`src/rtl/row_result_streamer_pkg.sv`:
```
// Shared parameters and state encoding for the row result streamer.
package row_result_streamer_pkg;

    localparam int ACCUMULATOR_SIZE = 32;
    localparam int ROW_ID_SIZE      = 4;

    typedef enum logic [1:0] {
        ST_IDLE,
        ST_CLR,
        ST_RUN,
        ST_DONE
    } state_t;

endpackage

```
`src/rtl/row_result_streamer_fifo.sv`:
```
// Two-entry FIFO holding row sums (with their index) between the RAM
// read port and the stream output.
module skid_fifo2 #(
    parameter int W = 8
) (
    input  logic         clk,
    input  logic         rst,
    input  logic         push,
    input  logic [W-1:0] push_data,
    input  logic         pop,
    output logic [W-1:0] head,
    output logic [1:0]   occ
);

    logic [W-1:0] mem [2];
    logic         wp;
    logic         rp;

    always_ff @(posedge clk) begin
        if (push) begin
            mem[wp] <= push_data;
        end
    end

    always_ff @(posedge clk) begin
        if (rst) begin
            wp  <= 1'b0;
            rp  <= 1'b0;
            occ <= 2'd0;
        end else begin
            if (push) begin
                wp <= ~wp;
            end
            if (pop) begin
                rp <= ~rp;
            end
            occ <= occ + {1'b0, push} - {1'b0, pop};
        end
    end

    assign head = mem[rp];

endmodule

```
`src/rtl/row_result_streamer.sv`:
```
// Drains the row accumulator RAM into the argmax tracker and latches the
// winning row index at the end of the pass.
module row_result_streamer
    import row_result_streamer_pkg::*;
#(
    parameter int ACC_W = ACCUMULATOR_SIZE,
    parameter int ROW_W = ROW_ID_SIZE
) (
    input  logic                    clk,
    input  logic                    rst,
    input  logic                    start,
    input  logic [ROW_W:0]          num_rows,
    output logic                    rd_en,
    output logic [ROW_W-1:0]        rd_addr,
    input  logic [ACC_W-1:0]        rd_data,
    output logic                    tracker_clr,
    output logic                    stream_valid,
    input  logic                    stream_ready,
    output logic signed [ACC_W-1:0] stream,
    output logic [ROW_W-1:0]        index,
    input  logic [ROW_W-1:0]        max_index,
    output logic                    busy,
    output logic                    done,
    output logic [ROW_W-1:0]        result_index
);

    state_t                   state;
    state_t                   state_nx;
    logic [ROW_W:0]           cnt;
    logic [ROW_W:0]           addr;
    logic [ROW_W:0]           sent;
    logic                     inflight;
    logic [ROW_W-1:0]         addr_q;
    logic [1:0]               occ;
    logic [ACC_W+ROW_W-1:0]   head;
    logic                     issue;
    logic                     pop;
    logic                     credit;

    skid_fifo2 #(
        .W(ACC_W + ROW_W)
    ) u_fifo (
        .clk      (clk),
        .rst      (rst),
        .push     (inflight),
        .push_data({addr_q, rd_data}),
        .pop      (pop),
        .head     (head),
        .occ      (occ)
    );

    // A read is only launched if its data is sure to find a free slot.
    assign credit = ({1'b0, occ} + {2'b0, inflight}) < (3'd2 + {2'b0, pop});
    assign issue  = (state == ST_RUN) && (addr < cnt) && credit;

    assign stream_valid = !rst && (occ != 2'd0);
    assign pop          = stream_valid && stream_ready;
    assign stream       = stream_valid ? head[ACC_W-1:0] : '0;
    assign index        = stream_valid ? head[ACC_W +: ROW_W] : '0;
    assign rd_en        = !rst && issue;
    assign rd_addr      = rd_en ? addr[ROW_W-1:0] : '0;
    assign tracker_clr  = !rst && (state == ST_CLR);
    assign busy         = !rst && (state != ST_IDLE);
    assign done         = !rst && (state == ST_DONE);

    always_comb begin
        state_nx = state;
        unique case (state)
            ST_IDLE: if (start) state_nx = ST_CLR;
            ST_CLR:  state_nx = (cnt == '0) ? ST_DONE : ST_RUN;
            ST_RUN:  if (pop && (sent + 1'b1 == cnt)) state_nx = ST_DONE;
            ST_DONE: state_nx = ST_IDLE;
            default: state_nx = ST_IDLE;
        endcase
    end

    always_ff @(posedge clk) begin
        if (rst) begin
            state        <= ST_IDLE;
            cnt          <= '0;
            addr         <= '0;
            sent         <= '0;
            inflight     <= 1'b0;
            addr_q       <= '0;
            result_index <= '0;
        end else begin
            state    <= state_nx;
            inflight <= issue;
            if (issue) begin
                addr   <= addr + 1'b1;
                addr_q <= addr[ROW_W-1:0];
            end
            if ((state == ST_IDLE) && start) begin
                cnt  <= num_rows;
                addr <= '0;
                sent <= '0;
            end
            if (pop) begin
                sent <= sent + 1'b1;
            end
            if (state == ST_DONE) begin
                result_index <= max_index;
            end
        end
    end

endmodule

```
`config.mk`:
```
export PLATFORM = ihp-sg13g2
export DESIGN_NAME = row_result_streamer
export DESIGN_NICKNAME = d
export VERILOG_FILES = /design/src/rtl/row_result_streamer_pkg.sv /design/src/rtl/row_result_streamer_fifo.sv /design/src/rtl/row_result_streamer.sv
export SDC_FILE = /design/constraint.sdc
export NUM_CORES = 1
export LEC_CHECK = 0
export ABC_CLOCK_PERIOD_IN_PS = 1200
export BUFFER_PORTS_ARGS = -buffer_cell sg13g2_buf_4
export CORE_UTILIZATION = 45
export CTS_CLUSTER_DIAMETER = 60
export DETAILED_ROUTE_END_ITERATION = 8
export MAX_ROUTING_LAYER = Metal4
export PLACE_DENSITY = 0.8
export SETUP_SLACK_MARGIN = 0.02
export SYNTH_ARGS = -nofsm -noshare
export SYNTH_HDL_FRONTEND = slang
export SYNTH_SLANG_ARGS = --single-unit
```
`constraint.sdc`:
```
create_clock -name clk -period 1.2 [get_ports clk]
set_input_delay 0.06 -clock clk [delete_from_list [all_inputs] [get_ports clk]]
set_output_delay 0.06 -clock clk [all_outputs]
set_load 0.05 [all_outputs]
```
# After elaboration in Yosys (flattened, before gate mapping)
# Memory sizes are Yosys's and may differ from the RTL's. A register that Yosys moved wholly into a read port is not among the register bits.
# Cells that the tools add are included.
[word_totals]
mem_count = 1
in_bits = 45
latch_bits = 0
regBits = 30
mem_bits_rw = 72
out_inout_bits = 49
mem_bits_ro = 0
wordCells = 58
[memory_table]
columns = ["name", "depth", "width", "rd", "rd_clocked_by_memory_dff", "wr", "line", "source"]
rows = [
  ["u_fifo.mem", 2, 36, 1, 1, 1, "row_result_streamer_fifo.sv:15", "logic [W-1:0] mem [2];"],
]
[op_classes]
eq_ne = 6
shifts = 0
add_sub_neg = 6
muxes = 13
n_div = 0
bitwise_logic = 2
mul = 0
order_cmp = 2
n_reduce_logical = 18
[ops]
columns = ["operator", "n"]
rows = [
  ["$mux 32", 1],
  ["$add 5x1->5 const B", 2],
  ["$logic_and 1x1->1", 10],
  ["$mux 5", 2],
  ["$mux 4", 2],
  ["$pmux 2 s4", 1],
  ["$reduce_bool 2->1", 3],
  ["$eq 5x5->1", 1],
  ["$logic_not 5->1", 1],
  ["$lt 5x5->1", 1],
  ["$mux 1", 5],
  ["$eq 2x2->1 const B", 2],
  ["$mux 2", 2],
  ["$add 2x1->3", 1],
  ["$add 2x1->3 const A", 1],
  ["$lt 3x3->1", 1],
  ["$add 2x1->2", 1],
  ["$eq 2x1->1 const B", 1],
  ["$logic_not 2->1", 1],
  ["$ne 2x1->1 const B", 1],
  ["$ne 2x2->1 const B", 1],
  ["$not 1->1", 2],
  ["$reduce_and 2->1", 1],
  ["$reduce_or 2->1", 1],
  ["other kinds (2)", 2],
]

# Logic depth before layout (Yosys ltp)
# Gate-level depths: netlist of the first run.
[logic_depth]
depth_word = 8
ltp_mapped = 9
mapped_depth_nobuf = 7

# Cells and area by module
# A second synthesis of the first run with hierarchy kept.
[hier_totals]
hier_cells = 429
hier_area_um2 = 9322.3
[by_module_without_submodules]
columns = ["mod", "n_inst", "cells_each", "area_per_inst_um2", "seq_area_each_um2"]
rows = [
  ["skid_fifo2", 1, 214, 6261.5, 3772.1],
  ["row_result_streamer", 1, 215, 3060.9, 1273.7],
]

# Least setup slack after synthesis of the first run
# OpenSTA, ideal clock, no wires.
[synth_path]
path_type = "flip-flop to flip-flop"
startpoint = "register cnt[3]"
endpoint = "register addr_q[0]"
stages_incl_launch_ff = 9
path_buffers = 2
period_less_slack_ns = 1.387
setup_time_ns = 0.120
t_arrival_ns = 1.268
setup_slack_ns = -0.187
required_ns = 1.080
cell_sequence = "dfrbpq_1 > inv_1 > a221oi_1 > a221oi_1 > or4_1 > buf_4 > buf_16 > nor3_2 > nand2b_1"
[synth_between]
elab_chain_len = 3
[synth_lines]
columns = ["item", "line", "source"]
rows = [
  ["start: declaration", "row_result_streamer.sv:29", "logic [ROW_W:0] cnt;"],
  ["start signal: assignment", "row_result_streamer.sv:94", "cnt <= num_rows;"],
  ["$lt 5x5->1", "row_result_streamer.sv:54", "assign issue = (state == ST_RUN) && (addr < cnt) && credit;"],
  ["$logic_and 1x1->1 (2 in a row)", "row_result_streamer.sv:54", ""],
  ["end signal: assignment", "row_result_streamer.sv:91", "addr_q <= addr[ROW_W-1:0];"],
  ["end: declaration", "row_result_streamer.sv:33", "logic [ROW_W-1:0] addr_q;"],
]
# No other way between the ends.
# A chain may end at the register's enable or synchronous reset.

# Worst setup path after layout of the first run
[layout_path]
startpoint = "register addr[0]"
endpoint = "output port rd_addr[3]"
[layout_between]
elab_chain_len = 5
[layout_lines]
columns = ["item", "line", "source"]
rows = [
  ["start: declaration", "row_result_streamer.sv:30", "logic [ROW_W:0] addr;"],
  ["start signal: assignment", "row_result_streamer.sv:90", "addr <= addr + 1'b1;"],
  ["$lt 5x5->1", "row_result_streamer.sv:54", ""],
  ["$logic_and 1x1->1 (2 in a row)", "row_result_streamer.sv:54", ""],
  ["$logic_and 1x1->1", "row_result_streamer.sv:60", "assign rd_en = !rst && issue;"],
  ["$mux 4", "row_result_streamer.sv:61", "assign rd_addr = rd_en ? addr[ROW_W-1:0] : '0;"],
  ["end: declaration", "row_result_streamer.sv:14", "output logic [ROW_W-1:0] rd_addr,"],
]
# No other way between the ends.

==> metrics.txt, run 1 <==
Critical Path Stages 9; tightest slew margin relative to the limit around nine tenths; cell type group with the largest total delay on the critical path simple AND/OR/NAND/NOR gates; synthesized flop and latch total 103; final critical delay including setup and external delays ~1500 ps; Slowest cell on crit path sg13g2_or4_1; leakage power 533.3 nW; CTS max path bufs 2; CTS Buf Count 17; crit path launch type register; wire length after detailed routing between 15000 and 20000 microns; Power, Total slightly above 10 mW; violations in the final reports fanout limit, setup timing; routed wl Metal4 228 microns; Worst Hold Margin 41.87 ps; critical path arrival approximately 1500 ps; DRC violation count after routing 0; hold endpoint state[0]; root buf cell sg13g2_buf_8; antenna violations before repair 0; synth-to-layout area growth 49.99%; max-slew violation count 0; largest vdd supply drop ~0.0064 V; Initial DRC Count 192; Core Box Area 19940 sq um; number of cells on the worst hold path 3; fmax between 0.6 and 0.7 GHz; die area 31620 sq um; Cell Pwr Density about 740 nW/um^2; reg2reg start addr[0]; R2R depth 11; fraction of layout instances using a drive strength above 1 25.42%; Critical Setup Path Class register to output pin; drt pass-1 iters 4; Hold Crit Start start; Max-cap violations 0; Final Wtd Congestion approximately 0.64; share of the clock period used by the worst path after layout 127.8%; top sig layer Metal4; core utilization of the finished layout slightly below 70%; total number of vias 4116; row count 37; Metal2 wire length 10490 microns; remaining global-route overflow 0; pin count of the biggest net entering global routing 17; Die Y 177.8 microns; synthesized instance count a little under 500; number of global-route vias before repair 4400; Well-Tap Cells 0; insertion delay of the later-clocked pin in the worst-skew pair ~300 ps; required time of the worst setup path approximately 1100 ps; post-layout worst setup margin -334.1 ps; H-tree depth 4; pins over their fanout limit 1; mean number of vias per cell around 5.3; number of clock sinks about 100; Initial Util between 40 and 50%; status finished, violations left; TritonCTS clock tree built; post-route clock skew just over 10 ps; mapped cell area just over 9000 sq um; Net count, final ~820; Netlist cell types 36; TNS Setup -2243 ps; slew at the pin with the worst max-slew slack 254.7 ps; peak per-stage delay on the critical path approximately 210 ps; cells along the critical path nand2b_1 -> buf_1 -> o21ai_1 -> a221oi_1 -> or4_1 -> buf_8 -> nor2_2 -> and2_2 -> buf_8; unrepaired setup endpoints after global routing yes; mean instance size in the synthesized netlist ~19 sq um; GRT Total Usage 11.10%; Metal3 routed WL 7755 microns; Detail Placement HPWL about 13000 microns; final setup vio count 14; sequential area share after synthesis 54.97%; number of buffers inserted by port buffering 93; critical path endpoint category output pin; per-cell routed wire length 23.59 microns; path type of the worst min-delay path input pin to register; clock edge transition at the registers on the reported setup and hold paths 30 ps; first-pass GRT wire length between 20000 and 30000 microns; highest fanout seen on the critical path 5; setup slack of the worst register-to-register path -140 ps; number of I/O pins 94; Yosys warning count 1; Antenna Violating Nets Remaining 0; final hold violation count 0; Crit path top cell by count sg13g2_buf_8; Chip Width about 180 microns; endpoint of the lowest-slack register-to-register path addr[0]; Crit path buffers/inverters 3; number of inserted diodes 0
[layer usage]
layer   up-vias  GRT usage, %
Metal1     2196             -
Metal2     1871         21.10
Metal3       49         11.89
Metal4        0       0.09994
Metal5        -             -
[registers in the layout, summed over array words and instances (netlist names), named ones only]
register / cells
addr: 5
addr_q: 4
cnt: 5
inflight: 1
result_index: 4
sent: 5
state: 2
u_fifo.mem: 72
u_fifo.occ: 2
u_fifo.rp: 1
u_fifo.wp: 1
[synth_stat cells (all sizes together)]
master | instances | share of area [%]
inv | 10 | 0.61
buf | 37 | 4.1
or3 | 2 | 0.28
a21o | 1 | 0.14
nand2b | 7 | 0.75
mux2 | 75 | 15
xnor2 | 6 | 0.95
nand3b | 2 | 0.28
and2 | 5 | 0.49
or2 | 2 | 0.20
xor2 | 1 | 0.16
and3 | 1 | 0.14
dfrbpq | 103 | 55
nand2 | 27 | 2.1
nor4 | 2 | 0.24
a22oi | 5 | 0.59
o21ai | 14 | 1.4
nor2 | 61 | 4.9
nor2b | 50 | 4.9
nand4 | 1 | 0.12
and4 | 1 | 0.16
tiehi | 1 | 0.079
nand3 | 7 | 0.69
a221oi | 3 | 0.47
or4 | 1 | 0.16
nor3 | 6 | 0.83
a21oi | 55 | 5.5
[per-stage QoR]
step | area [sq um] | setup WS [ps] | std cells
2_1_floorplan | 9934 | -179.9 | 588
3_3_place_gp | 11370 | 13.20 | 697
3_5_place_dp | 11370 | -28.07 | 697
4_1_cts | 13460 | -300.4 | 775
5_1_grt | 13770 | -418.8 | 783
6_report | 13770 | -334.1 | 783
[kinds of logic after synthesis]
logic type,synth area share [%]
XOR/XNOR,1.107
flip-flops,54.97
AO/OA/AOI/OAI,8.083
AND/OR/NAND/NOR,16.27
multiplexers,14.83
other,0.07907
buffers and inverters,4.665
[worst max-delay path by stage]
stage | from | to | slack (ps)
5_1_grt | addr[0] | rd_addr[3] | -420
3_3_place_gp | addr[0] | addr[3] | 10
6_report | addr[0] | rd_addr[3] | -330
4_1_cts | addr[0] | rd_addr[3] | -300
2_1_floorplan | cnt[0] | addr_q[0] | -180
3_5_place_dp | addr[0] | addr[3] | -30
[power by group]
group | switching, mW | internal [mW] | total, mW
sequential | 0.202 | 5.50 | 5.70
clock | 1.05 | 2.07 | 3.12
combinational | 0.598 | 0.832 | 1.43
total | 1.85 | 8.41 | 10.3
[layout make-up]
cell class / count / area (sq um)
Clock inverter: 9 / 48.99
Timing Repair Buffer: 200 / 3184
Clock buffer: 23 / 792.9
Sequential cell: 103 / 5062
Inverter: 10 / 61.69
Fill cell: 829 / 6171
Tie cell: 103 / 747.5
Multi-Input combinational cell: 335 / 3870
[worst min-delay path, stage by stage]
cell and delay [ps]:
sg13g2_buf_4 60, sg13g2_a221oi_1 130, sg13g2_nor3_1 50
[cell usage in the layout (no fill, tap or decap), types with 26 or more instances in the layout]
master	instances
sg13g2_tiehi	103
sg13g2_mux2_1	75
sg13g2_dfrbpq_1	94
sg13g2_a21oi_1	52
sg13g2_nand2_1	26
sg13g2_buf_4	53
sg13g2_buf_1	46
sg13g2_nor2_2	37
sg13g2_buf_8	50
sg13g2_nor2b_1	47
sg13g2_dlygate4sd3_1	41
[timing repair]
item,in CTS,in global routing
endpoints found under the setup margin,45,53
pin swaps,10,27
hold buffers,41,0
hold endpoints to repair,73,0
setup buffers,6,10
gates resized for setup,84,40
No activity file was read; power rests on OpenSTA's default activity.
==> run 2, diff against run 1 <==
- CORE_MARGIN: not set -> 25
==> metrics.txt, run 2 (synthesized netlist as in run 1, its figures left out) <==
unrepaired setup endpoints after global routing yes; Cell Area, Placed 11400 sq um (+0.30%); Slowest cell on crit path sg13g2_or4_1; pin count of the biggest net entering global routing 17 (unchanged); number of I/O pins 94 (unchanged); clock edge transition at the registers on the reported setup and hold paths 30 ps (about the same); critical path arrival 1410 ps (-60 ps); per-cell routed wire length 24.99 microns (+5.9%); reg2reg start addr[0]; CTS Buf Count 17 (unchanged); number of cells on the worst hold path 3 (unchanged); die area 37180 sq um (+18%); first-pass GRT wire length 30540 microns (+4.8%); R2R depth 8 (-3); H-tree depth 4 (unchanged); commonest cells after routing, fill and taps aside sg13g2_tiehi (103), sg13g2_dfrbpq_1 (97), sg13g2_mux2_1 (75); Chip Width 192.8 microns (+8.4%); number of inserted diodes 0 (unchanged); Hold Crit Start start; DRC violation count after routing 0 (unchanged); post-route clock skew 5.173 ps (-5.162 ps); Cell Pwr Density 729.6 nW/um^2 (-2.0%); GRT Total Usage 10.06% (-1.0 points); Crit path top cell by count sg13g2_a221oi_1; final hold violation count 0 (unchanged); TritonCTS clock tree built; Worst Hold Margin 27.65 ps (-14.22 ps); cell type group with the largest total delay on the critical path simple AND/OR/NAND/NOR gates; Antenna Violating Nets Remaining 0 (unchanged); root buf cell sg13g2_buf_8; placed cell count 700 (+0.43%); CTS max path bufs 2 (unchanged); Initial DRC Count 225 (+17%); mean number of vias per cell 5.334 (+1.5%); Well-Tap Cells 0 (unchanged); final std cells w/o fill 794 (+1.4%); Initial Util 46.19% (+0.16 points); wire length after detailed routing 19840 microns (+7.4%); highest fanout seen on the critical path 5 (unchanged); synth-to-layout area growth 53.39%; number of buffers inserted by port buffering 93 (unchanged); top sig layer Metal4; final setup vio count 44 (+30); Die Y 192.8 microns (+8.4%); Metal3 routed WL 8039 microns (+3.7%); setup slack of the worst register-to-register path -60 ps (+80 ps); post-layout worst setup margin -270.1 ps (+64.02 ps); routed wl Metal4 322 microns (+41%); antenna violations before repair 0 (unchanged); Crit path buffers/inverters 2 (-1); crit path launch type register; final critical delay including setup and external delays 1470 ps (-64.02 ps); path type of the worst min-delay path input pin to register; TNS Setup -2414 ps (-170.9 ps); Core Box Area 19870 sq um (-0.34%); remaining global-route overflow 0 (unchanged); drt pass-1 iters 4 (unchanged); leakage power 518.8 nW (-2.7%); fraction of layout instances using a drive strength above 1 26.32% (+0.91 points); status finished, violations left; hold endpoint state[0]; slew at the pin with the worst max-slew slack 316.8 ps (+62.09 ps); most frequent standard cell in the layout excluding fill and tap cells sg13g2_tiehi; Metal2 wire length 11480 microns (+9.5%); insertion delay of the later-clocked pin in the worst-skew pair 300 ps (about the same); tightest slew margin relative to the limit 87.36% (-2.5 points); fmax 0.6802 GHz (+4.4%); largest vdd supply drop 0.005632 V (-12%); number of fillers in the final layout 796 (-4.0%); row count 37 (unchanged); violations in the final reports fanout limit, setup timing; Post-Layout Inst Area 14080 sq um (+2.3%); Final Wtd Congestion 0.6592 (+3.5%); top register by number of flip-flops u_fifo.mem; cells along the critical path nand2b_1 -> a221oi_1 -> a221oi_1 -> or4_1 -> buf_2 -> nor2_2 -> and2_2 -> buf_8; max-slew violation count 0 (unchanged); first element of the critical path addr[0]; peak per-stage delay on the critical path 190 ps (-20 ps); Max-cap violations 0 (unchanged); critical path endpoint category output pin; Detail Placement HPWL 13950 microns (+8.5%); number of global-route vias before repair 4432 (+0.73%); required time of the worst setup path 1140 ps (about the same); number of clock sinks 103 (unchanged); endpoint of the lowest-slack register-to-register path addr_q[2]; number of flip-flops under the largest register name 72 (unchanged); Critical Setup Path Class register to output pin; pins over their fanout limit 1 (unchanged); Net count, final 826 (+1.3%); share of the clock period used by the worst path after layout 122.5% (-5.3 points); total number of vias 4235 (+2.9%)
run 2: cell count changes in the layout (fill, tap and decap cells not counted), moves of 3 or more:
cell,change
sg13g2_buf_8,+5
sg13g2_buf_4,+4
sg13g2_buf_16,+3
sg13g2_dfrbpq_1,+3
sg13g2_dfrbpq_2,-3
run 2: routing by layer:
metal,track usage (%),vias up
Metal3,10.33,69
Metal5,-,-
Metal2,19.79,1929
Metal1,-,2237
Metal4,0,0
run 2: area by class of cell:
class                   count  area [sq um]  share of cell area (%)
repair buffers            211          3496                   24.83
inverters                  10         61.69                  0.4381
flip-flops and latches    103          5057                   35.92
multi-input cells         335          3876                   27.53
clock buffers              23         792.9                   5.631
clock inverters             9         48.99                  0.3479
tie cells                 103         747.5                   5.309
run 2: what timing repair did:
action / CTS / global route
hold buffers: 42 / 0
setup buffers: 12 / 10
setup endpoints to repair: 44 / 56
gates resized for setup: 121 / 24
endpoints found under the hold margin: 73 / 0
gates cloned: 0 / 0
pin swaps: 20 / 29
run 2: worst min-delay path: stages:
cell             delay, ps
sg13g2_buf_4            60
sg13g2_a221oi_1        120
sg13g2_nor3_1           50
run 2: power by group:
part | switching (mW) | internal, mW
clock | 1.04 | 2.07
combinational | 0.616 | 0.822
sequential | 0.215 | 5.50
run 2: worst max-delay path by stage:
stage	to	slack, ps	cells after the start
4_1_cts	rd_addr[3]	-290	8
3_5_place_dp	addr[3]	-10	7
6_report	rd_addr[3]	-270	8
3_3_place_gp	addr[3]	30	8
5_1_grt	rd_addr[2]	-390	7
2_1_floorplan	addr_q[0]	-180	8
run 2: metrics by stage:
stage	utilization (%)	setup WS, ps	power [mW]
floorplan	-	-179.9	6.586
global placement	57.35	28.55	6.859
detailed placement	57.39	-12.71	6.926
CTS	69.60	-288.6	10.25
global route	70.85	-387.9	10.62
finish	70.85	-270.1	10.27
==> run 3, diff against run 2 <==
- PLACE_DENSITY: 0.8 -> 0.77
- RECOVER_POWER: not set -> 100
==> metrics.txt, run 3 (synthesized netlist as in run 1, its figures left out) <==
status finished, violations left; violations in the final reports fanout limit, setup timing; first-pass GRT wire length 29140 microns (-4.6%); final setup vio count 25 (-43%); routing usage on Metal2 17.77% (-2.0 points); TritonCTS clock tree built; top register by number of flip-flops u_fifo.mem; wire length after detailed routing 19510 microns (-1.7%); row count 37 (unchanged); antenna violations before repair 0 (unchanged); CTS Buf Count 17 (unchanged); drt pass-1 iters 4 (unchanged); number of global-route vias before repair 4346 (-1.9%); number of flip-flops under the largest register name 72 (unchanged); Die Y 192.8 microns (unchanged); Critical Setup Path Class register to output pin; cells along the critical path nand2b_1 -> buf_1 -> o21ai_1 -> a221oi_1 -> or4_1 -> buf_8 -> nor2_2 -> and2_2 -> buf_8; commonest cells after routing, fill and taps aside sg13g2_tiehi (103), sg13g2_dfrbpq_1 (93), sg13g2_mux2_1 (75); slew at the pin with the worst max-slew slack 249.2 ps (-67.59 ps); CTS max path bufs 2 (unchanged); post-route clock skew 11.86 ps (+6.687 ps); Slowest cell on crit path sg13g2_or4_1; final hold violation count 0 (unchanged); TNS Setup -2185 ps (+229.5 ps); share of the clock period used by the worst path after layout 124.4% (+1.9 points); Max-cap violations 0 (unchanged); most used routing layer Metal2; unrepaired setup endpoints after global routing yes; post-layout worst setup margin -292.5 ps (-22.46 ps); required time of the worst setup path 1140 ps (about the same); cell type group with the largest total delay on the critical path simple AND/OR/NAND/NOR gates; pins over their fanout limit 1 (unchanged); mean number of vias per cell 5.211 (-2.3%); synth-to-layout area growth 51.02%; Net count, final 829 (+0.36%); Metal4 routing resource usage after global routing 0% (unchanged); highest fanout seen on the critical path 5 (unchanged); Chip Width 192.8 microns (unchanged); fraction of layout instances using a drive strength above 1 24.72% (-1.6 points); largest vdd supply drop 0.009482 V (+68%); H-tree depth 4 (unchanged); DRC violation count after routing 0 (unchanged); Cell Pwr Density 738.7 nW/um^2 (+1.3%); insertion delay of the later-clocked pin in the worst-skew pair 300 ps (about the same); Well-Tap Cells 0 (unchanged); Detail Placement HPWL 13650 microns (-2.1%); crit path launch type register; final critical delay including setup and external delays 1493 ps (+22.46 ps); leakage power 520.1 nW (+0.24%); Final Wtd Congestion 0.6620 (+0.42%); GRT Total Usage 9.604% (-0.46 points); core utilization of the finished layout 69.76% (-1.1 points); critical path endpoint category output pin; per-cell routed wire length 24.48 microns (-2.0%); number of inserted diodes 0 (unchanged); tightest slew margin relative to the limit 90.06% (+2.7 points); total number of vias 4153 (-1.9%); number of clock sinks 103 (unchanged); root buf cell sg13g2_buf_8; Metal3 demand-to-capacity share in global routing 10.72% (+0.39 points); Crit path buffers/inverters 3 (+1); Core Box Area 19870 sq um (unchanged); number of I/O pins 94 (unchanged); number of buffers inserted by port buffering 93 (unchanged); clock edge transition at the registers on the reported setup and hold paths 30 ps (about the same); max-slew violation count 0 (unchanged); peak per-stage delay on the critical path 210 ps (+20 ps); Initial DRC Count 215 (-4.4%); Crit path top cell by count sg13g2_buf_8; Initial Util 46.19% (unchanged); die area 37180 sq um (unchanged); remaining global-route overflow 0 (unchanged); critical path arrival 1430 ps (+20 ps); path type of the worst min-delay path input pin to register; Antenna Violating Nets Remaining 0 (unchanged); most frequent standard cell in the layout excluding fill and tap cells sg13g2_tiehi; fmax 0.6700 GHz (-1.5%); pin count of the biggest net entering global routing 17 (unchanged)
[run 3: cell count changes in the layout (fill, tap and decap cells not counted), moves of 2 or more]
cell	before	now
sg13g2_buf_4	57	55
sg13g2_dfrbpq_1	97	93
sg13g2_buf_2	12	10
sg13g2_nor2_1	22	24
sg13g2_nand2_2	2	0
sg13g2_nand2_1	25	27
sg13g2_buf_1	45	62
sg13g2_buf_16	23	20
sg13g2_buf_8	55	49
sg13g2_nor2_2	39	37
sg13g2_dfrbpq_2	6	10
[run 3: repair_timing]
item | in CTS | in global routing
hold endpoints to repair | 73 | 0
gates resized for setup | 88 | 58
pin swaps | 20 | 20
setup buffers | 14 | 9
hold buffers | 41 | 0
setup endpoints to repair | 47 | 69
[run 3: worst reg2reg max path: stages (launching register included)]
cell and delay, ps:
sg13g2_dfrbpq_1 180, sg13g2_nand2b_1 100, sg13g2_buf_1 80, sg13g2_o21ai_1 80
sg13g2_a221oi_1 100, sg13g2_or4_1 210, sg13g2_buf_1 130, sg13g2_buf_2 100
sg13g2_mux2_1 130, sg13g2_nor2b_1 90
[run 3: area by class of cell]
| cell class | instances | area, sq um |
|---|---|---|
| Clock inverter | 9 | 48.99 |
| Sequential cell | 103 | 5064 |
| Tie cell | 103 | 747.5 |
| Multi-Input combinational cell | 335 | 3868 |
| Timing Repair Buffer | 214 | 3279 |
| Inverter | 10 | 61.69 |
| Fill cell | 840 | 6009 |
| Clock buffer | 23 | 792.9 |
[run 3: routing by layer]
layer   wire length [microns]  up-vias
Metal5                      0        -
Metal4                    387        0
Metal3                   8189       69
Metal2                  10930     1859
Metal1                      -     2225
[run 3: per-stage QoR]
step	std cells	setup WS (ps)	instance area [sq um]	power (mW)	hold slack, ps
finish	797	-292.5	13860	10.24	28.44
global route	797	-425.5	13860	10.62	20.55
CTS	789	-311.9	13520	10.21	17.85
detailed placement	703	-31.66	11400	6.926	234.1
global placement	703	29.24	11400	6.865	231.8
floorplan	588	-179.9	9934	6.586	165.8
[run 3: worst paths after layout]
kind         depth (start not counted)  slack (ps)               to       startpoint
max                                  9        -290       rd_addr[3]          addr[0]
min                                  3          30         state[0]            start
max reg2reg                          9        -120        addr_q[1]          addr[0]
min reg2reg                          2         300  result_index[3]  result_index[3]
[run 3: where the power goes]
group          total, mW  internal (mW)  switching [mW]
Clock               3.10           2.07            1.03
Combinational       1.43          0.822           0.606
Sequential          5.71           5.50           0.210
Total               10.2           8.40            1.84
